File: src/rtl/guarded_counter_scrubber_if.sv
// Request/grant handshake between the two event sources and the guarded counter controller.
interface guarded_counter_scrubber_if;
    logic [1:0] req;
    logic [1:0] gnt;

    modport master (output req, input gnt);
    modport slave  (input req, output gnt);
endinterface

File: src/rtl/guarded_counter_scrubber.sv
// Guarded counter with a two-way round-robin increment port and a periodic scrub FSM that
// re-derives the even/odd popcount guards and rolls back to the last verified value on corruption.
module guarded_counter_scrubber #(
    parameter int width        = 8,
    parameter int guard_bits   = 4,
    parameter int scrub_period = 16,
    parameter int err_bits     = 4
) (
    input  logic                             clk,
    input  logic                             rstn,
    guarded_counter_scrubber_if.slave        bus,
    input  logic                             inject_en,
    input  logic [width-1:0]                 inject_mask,
    input  logic                             err_clr,
    output logic [width-1:0]                 out,
    output logic [guard_bits-1:0]            even_bit,
    output logic [guard_bits-1:0]            odd_bit,
    output logic                             err,
    output logic [err_bits-1:0]              err_cnt,
    output logic                             busy
);
    localparam int                   timer_w    = $clog2(scrub_period);
    localparam logic [timer_w-1:0]   timer_last = timer_w'(scrub_period - 1);
    localparam logic [err_bits-1:0]  err_max    = '1;

    typedef enum logic [1:0] {ST_COUNT, ST_CHECK, ST_RECOVER} state_t;

    state_t             state;
    logic [width-1:0]   shadow;
    logic [timer_w-1:0] timer;
    logic               last_gnt;   // index of the requester granted most recently

    logic [1:0]         grant;
    logic [width-1:0]   plain_next;
    logic [width-1:0]   inj;
    logic               mismatch;

    // Popcount of every other bit starting at 'first', wrapping modulo 2^guard_bits.
    function automatic logic [guard_bits-1:0] popcount(input logic [width-1:0] v, input int first);
        logic [guard_bits-1:0] c;
        c = '0;
        for (int i = first; i < width; i += 2) begin
            c = c + guard_bits'(v[i]);
        end
        return c;
    endfunction

    always_comb begin
        // NOTE: default first so every path assigns grant; a missing branch would infer a latch.
        grant = 2'b00;
        if (!rstn && state == ST_COUNT) begin
            case (bus.req)
                2'b01:   grant = 2'b01;
                2'b10:   grant = 2'b10;
                2'b11:   grant = last_gnt ? 2'b01 : 2'b10;
                default: grant = 2'b00;
            endcase
        end
    end

    assign bus.gnt    = grant;
    assign plain_next = (grant != 2'b00) ? out + width'(1) : out;
    assign inj        = inject_en ? inject_mask : '0;
    assign mismatch   = (popcount(out, 0) != even_bit) || (popcount(out, 1) != odd_bit);

    always_ff @(posedge clk) begin
        if (rstn) begin
            state    <= ST_COUNT;
            out      <= '0;
            even_bit <= '0;
            odd_bit  <= '0;
            shadow   <= '0;
            timer    <= '0;
            err      <= 1'b0;
            err_cnt  <= '0;
            busy     <= 1'b0;
            last_gnt <= 1'b1;
        end else begin
            // NOTE: a later non-blocking assignment to err in this block overrides this clear,
            // so a mismatch on the same edge leaves err set.
            if (err_clr) err <= 1'b0;

            case (state)
                ST_COUNT: begin
                    out <= plain_next ^ inj;
                    if (grant != 2'b00) begin
                        even_bit <= popcount(plain_next, 0);
                        odd_bit  <= popcount(plain_next, 1);
                        last_gnt <= grant[1];
                    end
                    if (timer == timer_last) begin
                        timer <= '0;
                        state <= ST_CHECK;
                        busy  <= 1'b1;
                    end else begin
                        timer <= timer + timer_w'(1);
                    end
                end
                ST_CHECK: begin
                    out <= out ^ inj;
                    if (mismatch) begin
                        err   <= 1'b1;
                        state <= ST_RECOVER;
                        if (err_cnt != err_max) err_cnt <= err_cnt + err_bits'(1);
                    end else begin
                        shadow <= out;
                        state  <= ST_COUNT;
                        busy   <= 1'b0;
                    end
                end
                default: begin
                    // Rollback reload takes priority over any injection this cycle.
                    out      <= shadow;
                    even_bit <= popcount(shadow, 0);
                    odd_bit  <= popcount(shadow, 1);
                    state    <= ST_COUNT;
                    busy     <= 1'b0;
                end
            endcase
        end
    end
endmodule

File: src/flat_wrapper.sv
// flat-port wrapper written by rule: the top's interface ports become plain ports
module guarded_counter_scrubber_flat 
#(
    parameter int width        = 8,
    parameter int guard_bits   = 4,
    parameter int scrub_period = 16,
    parameter int err_bits     = 4
)
  (clk, rstn, inject_en, inject_mask, err_clr, out, even_bit, odd_bit, err, err_cnt, busy, bus_req, bus_gnt);
  guarded_counter_scrubber_if bus_i ();
  input  logic clk;
  input  logic rstn;
  input  logic inject_en;
  input  logic [width-1:0] inject_mask;
  input  logic err_clr;
  output logic [width-1:0] out;
  output logic [guard_bits-1:0] even_bit;
  output logic [guard_bits-1:0] odd_bit;
  output logic err;
  output logic [err_bits-1:0] err_cnt;
  output logic busy;
  input wire logic [$bits(bus_i.req)-1:0] bus_req;
  output wire logic [$bits(bus_i.gnt)-1:0] bus_gnt;
  assign bus_i.req = bus_req;
  assign bus_gnt = bus_i.gnt;
  guarded_counter_scrubber #(.width(width), .guard_bits(guard_bits), .scrub_period(scrub_period), .err_bits(err_bits)) u_core (.clk(clk), .rstn(rstn), .bus(bus_i), .inject_en(inject_en), .inject_mask(inject_mask), .err_clr(err_clr), .out(out), .even_bit(even_bit), .odd_bit(odd_bit), .err(err), .err_cnt(err_cnt), .busy(busy));
endmodule
File: config.mk
export PLATFORM = ihp-sg13g2
export DESIGN_NAME = guarded_counter_scrubber_flat
export DESIGN_NICKNAME = d
export VERILOG_FILES = /design/src/rtl/guarded_counter_scrubber_if.sv /design/src/rtl/guarded_counter_scrubber.sv /design/src/flat_wrapper.sv
export SDC_FILE = /design/constraint.sdc
export NUM_CORES = 1
export LEC_CHECK = 0
export ABC_AREA = 0
export ABC_CLOCK_PERIOD_IN_PS = 2600
export BUFFER_PORTS_ARGS = -buffer_cell sg13g2_buf_4
export CORE_MARGIN = 22
export CORE_UTILIZATION = 33
export DETAILED_ROUTE_END_ITERATION = 7
export PLACE_DENSITY = 0.53
export SYNTH_ARGS = -nofsm -noshare
export SYNTH_HDL_FRONTEND = slang
export SYNTH_SLANG_ARGS = --single-unit
File: constraint.sdc
create_clock -name clk -period 2.6 [get_ports clk]
set_input_delay 0.13 -clock clk [delete_from_list [all_inputs] [get_ports clk]]
set_output_delay 0.13 -clock clk [all_outputs]
set_load 0.01 [all_outputs]
==> results of run 1 <==
worst paths after layout:
check,slack (ps),end,cells after the start,start
worst min register to register,310,u_core.busy,2,u_core.busy
worst min-delay path,50,u_core.timer[0],2,rstn
worst max-delay path,690,u_core.shadow[7],9,u_core.out[3]
worst max register to register,690,u_core.shadow[7],9,u_core.out[3]
through the flow:
| stage | hold slack (ps) | utilization, % |
|---|---|---|
| 2_1_floorplan | 272 | - |
| 3_3_place_gp | 295 | 38.7 |
| 3_5_place_dp | 302 | 38.7 |
| 4_1_cts | 52.2 | 39.9 |
| 5_1_grt | 38.2 | 39.9 |
| 6_report | 53.0 | 39.9 |
cell usage in the layout (no fill, tap or decap):
| master | netlist | layout |
|---|---|---|
| buf_4 | 2 | 44 |
| mux2_1 | 12 | 12 |
| or3_1 | 1 | 1 |
| nand3_1 | 8 | 8 |
| nand2_1 | 20 | 20 |
| nand4_1 | 8 | 8 |
| nor4_2 | 5 | 5 |
| a21oi_2 | 1 | 1 |
| o21ai_1 | 13 | 13 |
| buf_1 | 8 | 16 |
| tielo | 1 | 2 |
| nand2b_1 | 4 | 4 |
| a22oi_1 | 2 | 2 |
| a21oi_1 | 26 | 26 |
| inv_1 | 13 | 18 |
| xnor2_1 | 25 | 25 |
| dfrbpq_1 | 35 | 35 |
| a21o_1 | 5 | 5 |
| and2_1 | 10 | 10 |
| and4_1 | 4 | 4 |
| nor4_1 | 1 | 1 |
| nor2_2 | 1 | 1 |
| or2_1 | 3 | 3 |
| nor2b_1 | 2 | 2 |
| tiehi | 1 | 35 |
| a221oi_1 | 2 | 2 |
| xor2_1 | 15 | 15 |
| nor3_1 | 8 | 8 |
| and3_1 | 5 | 5 |
| nor2_1 | 39 | 39 |
critical path, stage by stage (launching register included):
cell	delay (ps)
dfrbpq_1	250
buf_1	190
xnor2_1	130
xnor2_1	120
xnor2_1	110
nor4_2	180
nand4_1	350
buf_1	210
mux2_1	160
and2_1	80
sequential cells by signal, summed over array words and instances, names as in the netlist, 2 cells and up:
name	cells
u_core.state	2
u_core.out	8
u_core.odd_bit	3
u_core.err_cnt	4
u_core.shadow	8
u_core.even_bit	3
u_core.timer	4
cell families after synthesis:
logic type	Yosys count	synth area share, %
AO/OA/AOI/OAI	49	11.0
XOR/XNOR	40	13.2
buffers and inverters	30	6.37
flip-flops	35	39.1
multiplexers	12	4.96
other	2	0.331
AND/OR/NAND/NOR	119	25.0
power breakdown:
part | switching, mW | internal [mW]
registers | 0.0221 | 0.759
logic | 0.121 | 0.108
clock network | 0.136 | 0.132
total | 0.279 | 0.999
Yosys cell counts, drive strengths merged, types with 3 or more instances:
cell type and n:
nand3 8, buf 17, a21oi 27, nand4 8, nand2 20, nor4 6, dfrbpq 35, mux2 12
nor2 40, or2 3, xnor2 25, nor3 8, nand2b 4, and3 5, and4 4, xor2 15
o21ai 13, a21o 5, inv 13, and2 10
metal layers:
layer	track usage, %	vias up	share of wire (%)
Metal5	0	-	0
Metal4	0.178	0	1.5
Metal3	7.16	16	42
Metal2	12.8	884	56
Metal1	-	1126	-
cell type report:
| type | count | area (um2) | area share [%] |
|---|---|---|---|
| multi-input combinational | 220 | 2380 | 45.6 |
| clock inverter | 5 | 27.2 | 0.522 |
| inverter | 13 | 70.8 | 1.36 |
| clock buffer | 9 | 131 | 2.51 |
| sequential | 35 | 1710 | 32.9 |
| timing repair buffer | 51 | 624 | 12.0 |
| tie | 37 | 269 | 5.15 |
==> results.ini, run 1 <==
[run_status]
status=finished clean

[timing]
finalSetupViolations=0
finalCritPeriodShare_pct=73.4
relSlewSlack_pct=86.3
drv_fanout=0
fmax_mhz=524
worst_slew_pin_slew_ps=343
final.setup.worst_slack_ps=693
period_needed_ps=1910
hold_viol=0
finClkSkew_ps=3.50
tns_ps=0
grt_setup_unrepaired=no
drv_slew=0

[routing]
metal4_length_um=127
wl_per_cell_um=23.7
first_pass_iters=4
drc=0
drt_iter0_drc=66
vias_per_cell=5.48
wl_um=8760
ant_nets=0
wl_metal2_um=4950
wl_metal3_um=3680
vias=2026

[floorplanning]
die_height_um=159
nWellTaps=0
io_pins=38
start_util_pct=33.6
core_area_um2=13100
die-area_um2=25400
die_w_um=159
rows=30

[place]
hpwl_um=7120
dp.cells=356
post-place-ws_ps=700
gp_congestion=0.482
portBuffers=35
postPlaceCellArea_um2=5060

[clock_network]
insertion_delay_ps=230
cts_tree=done
ctsHoldBuffers=0
clock_sinks=35
cts.clk_slew.worst_paths_ps=40
post_cts_resized=0
cts_buffers=9
clockBufferDepth=2
htree_levels=3
cts-root-buf=buf_4
cts_setup_buffers=0

[global_route]
grt_max_degree=9
track_usage_pct=4.86
antenna_found_initial=0
grt_pass1_vias=2116
grt_pass1_wl_um=13900
grt_overflow_total=0

[worst_setup_path]
arrival_ps=2030
required_ps=2720
path_class=reg -> reg
end_kind=register
worstSetupStartpointType=register
crit_fanout=8

[cells_and_area]
drive_above_1_share_pct=13.8
syn2layout_area_growth_pct=18.9
diodes=0
stdcell_count=370
stdcell_area_um2=5210
fill_cells=849
nNetsFinal=381

[power_and_ir_drop]
finalPower_mw=1.28
p_per_area_nw_per_um2=245
leakage_nw=510
peakVddDrop_mv=2.90

[yosys]
synth_seq_cells=35
synth_cells=287
synth.area.top_cells=dfrbpq_1 39%, xnor2_1 8.3%, nor2_1 6.5%
yosys_warnings=1
synth_area_um2=4390
ys_types=32
synth_top_area_cell=dfrbpq_1
synth.top_cell.area_share_pct=39.1
seq_area_frac_synth_pct=39.1
synthFlopType=dfrbpq_1
synth_area_per_cell_um2=15.3

[worst_hold_path]
hold_path_class=in -> reg

[flow_run]
maxCapViolations=0

(Power assumes the default switching activity.)
==> inputs of run 2 (changes only) <==
--- a/config.mk
+++ b/config.mk
@@ -5,8 +5,8 @@
 export SDC_FILE = /design/constraint.sdc
 export NUM_CORES = 1
 export LEC_CHECK = 0
-export ABC_AREA = 0
-export ABC_CLOCK_PERIOD_IN_PS = 2600
+export ABC_AREA = 1
+export ABC_CLOCK_PERIOD_IN_PS = 1900
 export BUFFER_PORTS_ARGS = -buffer_cell sg13g2_buf_4
 export CORE_MARGIN = 22
 export CORE_UTILIZATION = 33
==> constraint.sdc (replaced) <==
create_clock -name clk -period 1.9 [get_ports clk]
set_input_delay 0.095 -clock clk [delete_from_list [all_inputs] [get_ports clk]]
set_output_delay 0.095 -clock clk [all_outputs]
set_load 0.01 [all_outputs]
==> run 2 against run 1 <==
  * Worst hold slack improved by 37 ps
  * Register-to-register slack got worse by 480 ps
  * Clock power increased by 36%
  * Synthesized area decreased by 11%
  * Worst setup slack got worse by 480 ps
  * Non-clock buffer count increased by 2
  * Largest power group unchanged
==> results.ini, run 2 <==
[run_status]
status=finished clean

[timing]
period_needed_ps=1690
worst_slew_pin_slew_ps=199
hold_viol=0
fmax_mhz=592
drv_fanout=0
finalSetupViolations=0
relSlewSlack_pct=92.1
drv_slew=0
tns_ps=0
finalCritPeriodShare_pct=88.9
grt_setup_unrepaired=no
finClkSkew_ps=5.39

[power_and_ir_drop]
p_per_area_nw_per_um2=345
leakage_nw=426
peakVddDrop_mv=2.91

[routing]
wl_metal3_um=3260
vias_per_cell=5.12
wl_metal2_um=4450
wl_per_cell_um=20.6
vias=1949
wl_um=7840
ant_nets=0
metal4_length_um=122
drt_iter0_drc=85
drc=0
first_pass_iters=4

[worst_setup_path]
r2r_end=u_core.shadow[3]
path_buf_inv=2
r2r_cells=13
worstSetupStartpointType=register
crit_family=simple AND/OR/NAND/NOR gates
rr_startpoint=u_core.out[0]
regToRegSetupSlack_ps=210
required_ps=2010
path_class=reg -> reg
crit_chain=nand2_1 > nand3_1 > nand2_1 > nor2_1 > nand2b_1 > o21ai_1 > xnor2_1 > nor3_1 > nand3_1 > buf_1 > buf_1 > o21ai_1 > a21oi_1
end_kind=register
critPathSlowestCell=dfrbpq_1
crit_fanout=7
arrival_ps=1800
crit_path_max_incr_delay_ps=250

[global_route]
antenna_found_initial=0
grt_overflow_total=0
use_metal2_pct=12.9
grt_pass1_vias=2055
grt_pass1_wl_um=12600
use_metal4_pct=0
track_usage_pct=4.85
grt_use_metal3_pct=7.23
grt_max_degree=9
grt.busiest_layer=Metal2

[yosys]
synthMuxAreaShare_pct=0
synthTopCellsByCount=46 x nand2_1, 40 x inv_1, 35 x a21oi_1, 35 x dfrbpq_1, 26 x o21ai_1
seq_area_frac_synth_pct=43.9
synth_cells=287
ys_types=25
synthSimpleGateAreaFrac_pct=24.9
synth_area_per_cell_um2=13.6
synth_top_area_cell=dfrbpq_1
yosys_warnings=1
synthFlopType=dfrbpq_1
synth_comb_area_leader=simple AND/OR/NAND/NOR gates
synth.top_cell.area_share_pct=43.9
synthXorXnorAreaFrac_pct=8.17
synth_area_um2=3910
synth.area.top_cells=dfrbpq_1 44%, nand2_1 8.5%, a21oi_1 8.1%
synth_compound_area_share_pct=15.5
yosysMostFrequentCell=nand2_1
synth_seq_cells=35

[cells_and_area]
top_regs=u_core.out: 8 flops, u_core.shadow: 8 flops
drive_above_1_share_pct=13.9
nNetsFinal=392
stdcell_area_um2=4900
syn2layout_area_growth_pct=25.4
fill_cells=751
diodes=0
final_cell_mix=46 x nand2_1, 44 x inv_1, 44 x buf_4
mostFrequentLayoutCell=nand2_1
multiInputGateArea_um2=1900
seq_area_um2=1710

[worst_hold_path]
min_path_cells=3
hp-start=err_clr
hold_path_class=in -> reg
whs_endpoint=u_core.err

[place]
hpwl_um=6420
postPlaceCellArea_um2=4720
gp_congestion=0.480
portBuffers=35

[floorplanning]
die_w_um=153
rows=28
io_pins=38
die_height_um=153
core_area_um2=11500
nWellTaps=0
start_util_pct=34.0
die-area_um2=23300

[clock_network]
cts.clk_slew.worst_paths_ps=40
cts_tree=done
ctsHoldBuffers=0
cts_buffers=9
clock_sinks=35
htree_levels=3
insertion_delay_ps=230
clockBufferDepth=2
cts-root-buf=buf_4

[flow_run]
maxCapViolations=0

==> run 2: how the worst max path moves through the flow <==
stage	from	to	slack, ps	cells past startpoint
2_1_floorplan	u_core.out[3]	u_core.shadow[5]	380	14
3_3_place_gp	u_core.out[3]	u_core.shadow[0]	100	13
6_report	u_core.out[0]	u_core.shadow[3]	210	13
5_1_grt	u_core.out[3]	u_core.shadow[5]	0.1	14
4_1_cts	u_core.out[3]	u_core.shadow[6]	100	13
3_5_place_dp	u_core.out[3]	u_core.shadow[6]	120	13
==> run 2: report_power, final <==
part | switching [mW] | internal (mW) | total [mW]
clock network | 0.184 | 0.181 | 0.366
registers | 0.0277 | 1.03 | 1.06
logic | 0.138 | 0.125 | 0.264
==> run 2: cell families after synthesis <==
group / count (synthesis)
XOR/XNOR: 22
other: 2
flip-flops: 35
buffers and inverters: 48
AO/OA/AOI/OAI: 65
AND/OR/NAND/NOR: 115
==> run 2: routing by layer <==
layer | up-vias | share of wire [%]
Metal1 | 1105 | -
Metal2 | 819 | 57
Metal3 | 25 | 42
Metal4 | 0 | 1.6
Metal5 | - | 0
==> run 2: what timing repair did <==
item / in CTS / in global routing
setup buffers: 0 / 3
resized for setup: 0 / 1
endpoints found under the setup margin: 0 / 7
==> run 2: final cells by class <==
cell class | instances | share of cell area (%)
tie cells | 37 | 5.48
repair buffers | 53 | 13.0
multi-input cells | 202 | 38.8
clock inverters | 5 | 0.556
clock buffers | 9 | 2.67
inverters | 40 | 4.48
flip-flops and latches | 35 | 35.0
==> run 2: per-stage QoR <==
step	power, mW	std cells	hold slack, ps	utilization [%]	setup slack [ps]
after floorplan	1.24	322	154	-	383
after global routing	1.77	381	86.7	42.7	0.0973
after detailed placement	1.34	364	302	41.1	123
after global placement	1.34	364	289	41.1	97.6
final	1.69	381	90.1	42.7	211
after CTS	1.71	378	80.3	42.5	98.0
==> run 2: worst register-to-register path, stage delays in order (launching register included) <==
cell	delay, ps
dfrbpq_1	250
nand2_1	140
nand3_1	90
nand2_1	90
nor2_1	100
nand2b_1	110
o21ai_1	70
xnor2_1	80
nor3_1	120
nand3_1	130
buf_1	100
buf_1	130
o21ai_1	110
a21oi_1	50
==> inputs of run 3 (changes only) <==
--- a/config.mk
+++ b/config.mk
@@ -9,9 +9,9 @@
 export ABC_CLOCK_PERIOD_IN_PS = 1900
 export BUFFER_PORTS_ARGS = -buffer_cell sg13g2_buf_4
 export CORE_MARGIN = 22
-export CORE_UTILIZATION = 33
+export CORE_UTILIZATION = 55
 export DETAILED_ROUTE_END_ITERATION = 7
-export PLACE_DENSITY = 0.53
+export PLACE_DENSITY = 0.81
 export SYNTH_ARGS = -nofsm -noshare
 export SYNTH_HDL_FRONTEND = slang
 export SYNTH_SLANG_ARGS = --single-unit
==> run 3 against run 2 <==
  * Total power down 0.13%
  * Critical endpoint is now u_core.shadow[0]
  * Utilization up 27 points
  * Register-to-register slack worse by 20 ps
  * Sequential power about the same
  * First-iteration DRC count up 3.5%
  * Cell area down 0.44%
  * Sequential share of layout area up 0.16 points
  * Clock skew about the same
  * Wire length down 6.8%
  * Die area down 30%
==> results.ini, run 3 (synthesized netlist as in run 2, its figures left out) <==
[place]
hpwl_um=6000
dp.cells=361
postPlaceCellArea_um2=4700
portBuffers=35
gp_congestion=0.471

[global_route]
antenna_found_initial=0
grt_pass1_wl_um=11700
track_usage_pct=6.43
grt_max_degree=9
grt_overflow_total=0
grt_pass1_vias=1992

[power_and_ir_drop]
leakage_nw=157
peakVddDrop_mv=3.80
p_per_area_nw_per_um2=346
finalPower_mw=1.69

[floorplanning]
core_area_um2=6990
rows=22
nWellTaps=0
die_w_um=128
start_util_pct=55.9
io_pins=38
die-area_um2=16500
die_height_um=128

[cells_and_area]
nNetsFinal=387
fill_cells=356
syn2layout_area_growth_pct=24.8
stdcell_area_um2=4880
top_regs=u_core.out: 8 flops, u_core.shadow: 8 flops
drive_above_1_share_pct=14.6
final_cell_mix=46 x nand2_1, 46 x buf_4, 45 x inv_1
stdcell_count=376
diodes=0
postLayoutCoreUtil_pct=69.8

[routing]
ant_nets=0
first_pass_iters=4
wl_per_cell_um=19.4
drc=0
drt_iter0_drc=88
wl_um=7300
vias=1987
vias_per_cell=5.28

[timing]
finClkSkew_ps=5.28
drv_fanout=0
hold_viol=0
finalCritPeriodShare_pct=90.2
drv_slew=0
fmax_mhz=583
worst_hold_slack_ps=95.4
period_needed_ps=1710
finalSetupViolations=0
relSlewSlack_pct=88.6
worst_slew_pin_slew_ps=285

[clock_network]
clock_sinks=35
ctsHoldBuffers=0
cts_buffers=9
insertion_delay_ps=220
cts_tree=done
cts.clk_slew.worst_paths_ps=40
htree_levels=3
cts-root-buf=buf_4
clockBufferDepth=2

[worst_setup_path]
crit_fanout=8
rr_startpoint=u_core.out[3]
end_kind=register
path_class=reg -> reg
cp-startpoint=u_core.out[3]
arrival_ps=1820
worstSetupStartpointType=register
required_ps=2000

[worst_hold_path]
hp-start=err_clr
hold_path_class=in -> reg

[run_status]
status=finished clean

[flow_run]
maxCapViolations=0

-- run 3: cell count changes in the layout (fill, tap and decap cells not counted), sizes merged --
cell,before,now
buf,62,57
-- run 3: final cells by class --
class | instances | area [um2] | share of cell area (%)
clock buffer | 9 | 131 | 2.68
clock inverter | 5 | 27.2 | 0.558
inverter | 40 | 218 | 4.46
multi-input combinational | 202 | 1900 | 39.0
sequential | 35 | 1710 | 35.2
tie | 37 | 269 | 5.51
timing repair buffer | 48 | 619 | 12.7
-- run 3: path summary, 6_finish.rpt --
kind,cells past startpoint,endpoint,slack [ps]
setup / recovery,14,u_core.shadow[0],190
setup reg to reg,14,u_core.shadow[0],190
hold reg to reg,2,u_core.state[0],310
hold / removal,3,u_core.err,100
-- run 3: critical path: stages (launching register included) --
cell	delay (ps)
dfrbpq_1	240
inv_1	120
nand2_1	80
nand2_1	60
xnor2_1	150
inv_1	60
o21ai_1	100
nand2_1	70
xnor2_1	100
nor3_1	120
nand3_1	110
buf_4	110
buf_2	110
o21ai_1	120
a21oi_1	50
-- run 3: stage by stage --
step	setup TNS [ps]	worst slack (ps)
5_1_grt	-19.1	-15.7
3_3_place_gp	0	189
2_1_floorplan	0	383
3_5_place_dp	0	157
4_1_cts	0	135
6_report	0	186
-- run 3: where the power goes --
group | switching, mW | internal, mW | total [mW]
logic | 0.135 | 0.122 | 0.257
registers | 0.0282 | 1.03 | 1.06
clock network | 0.188 | 0.182 | 0.370
-- run 3: per-layer routing --
metal | vias up | global-route usage (%) | routed length, um
Metal1 | 1094 | - | -
Metal2 | 852 | 17.6 | 4180
Metal3 | 41 | 9.22 | 2930
Metal4 | 0 | 0 | 189
Metal5 | - | 0 | 0
-- run 3: repair_timing --
action	in CTS	in global routing
endpoints found under the setup margin	0	7
gates resized for setup	0	3
setup buffers	0	1
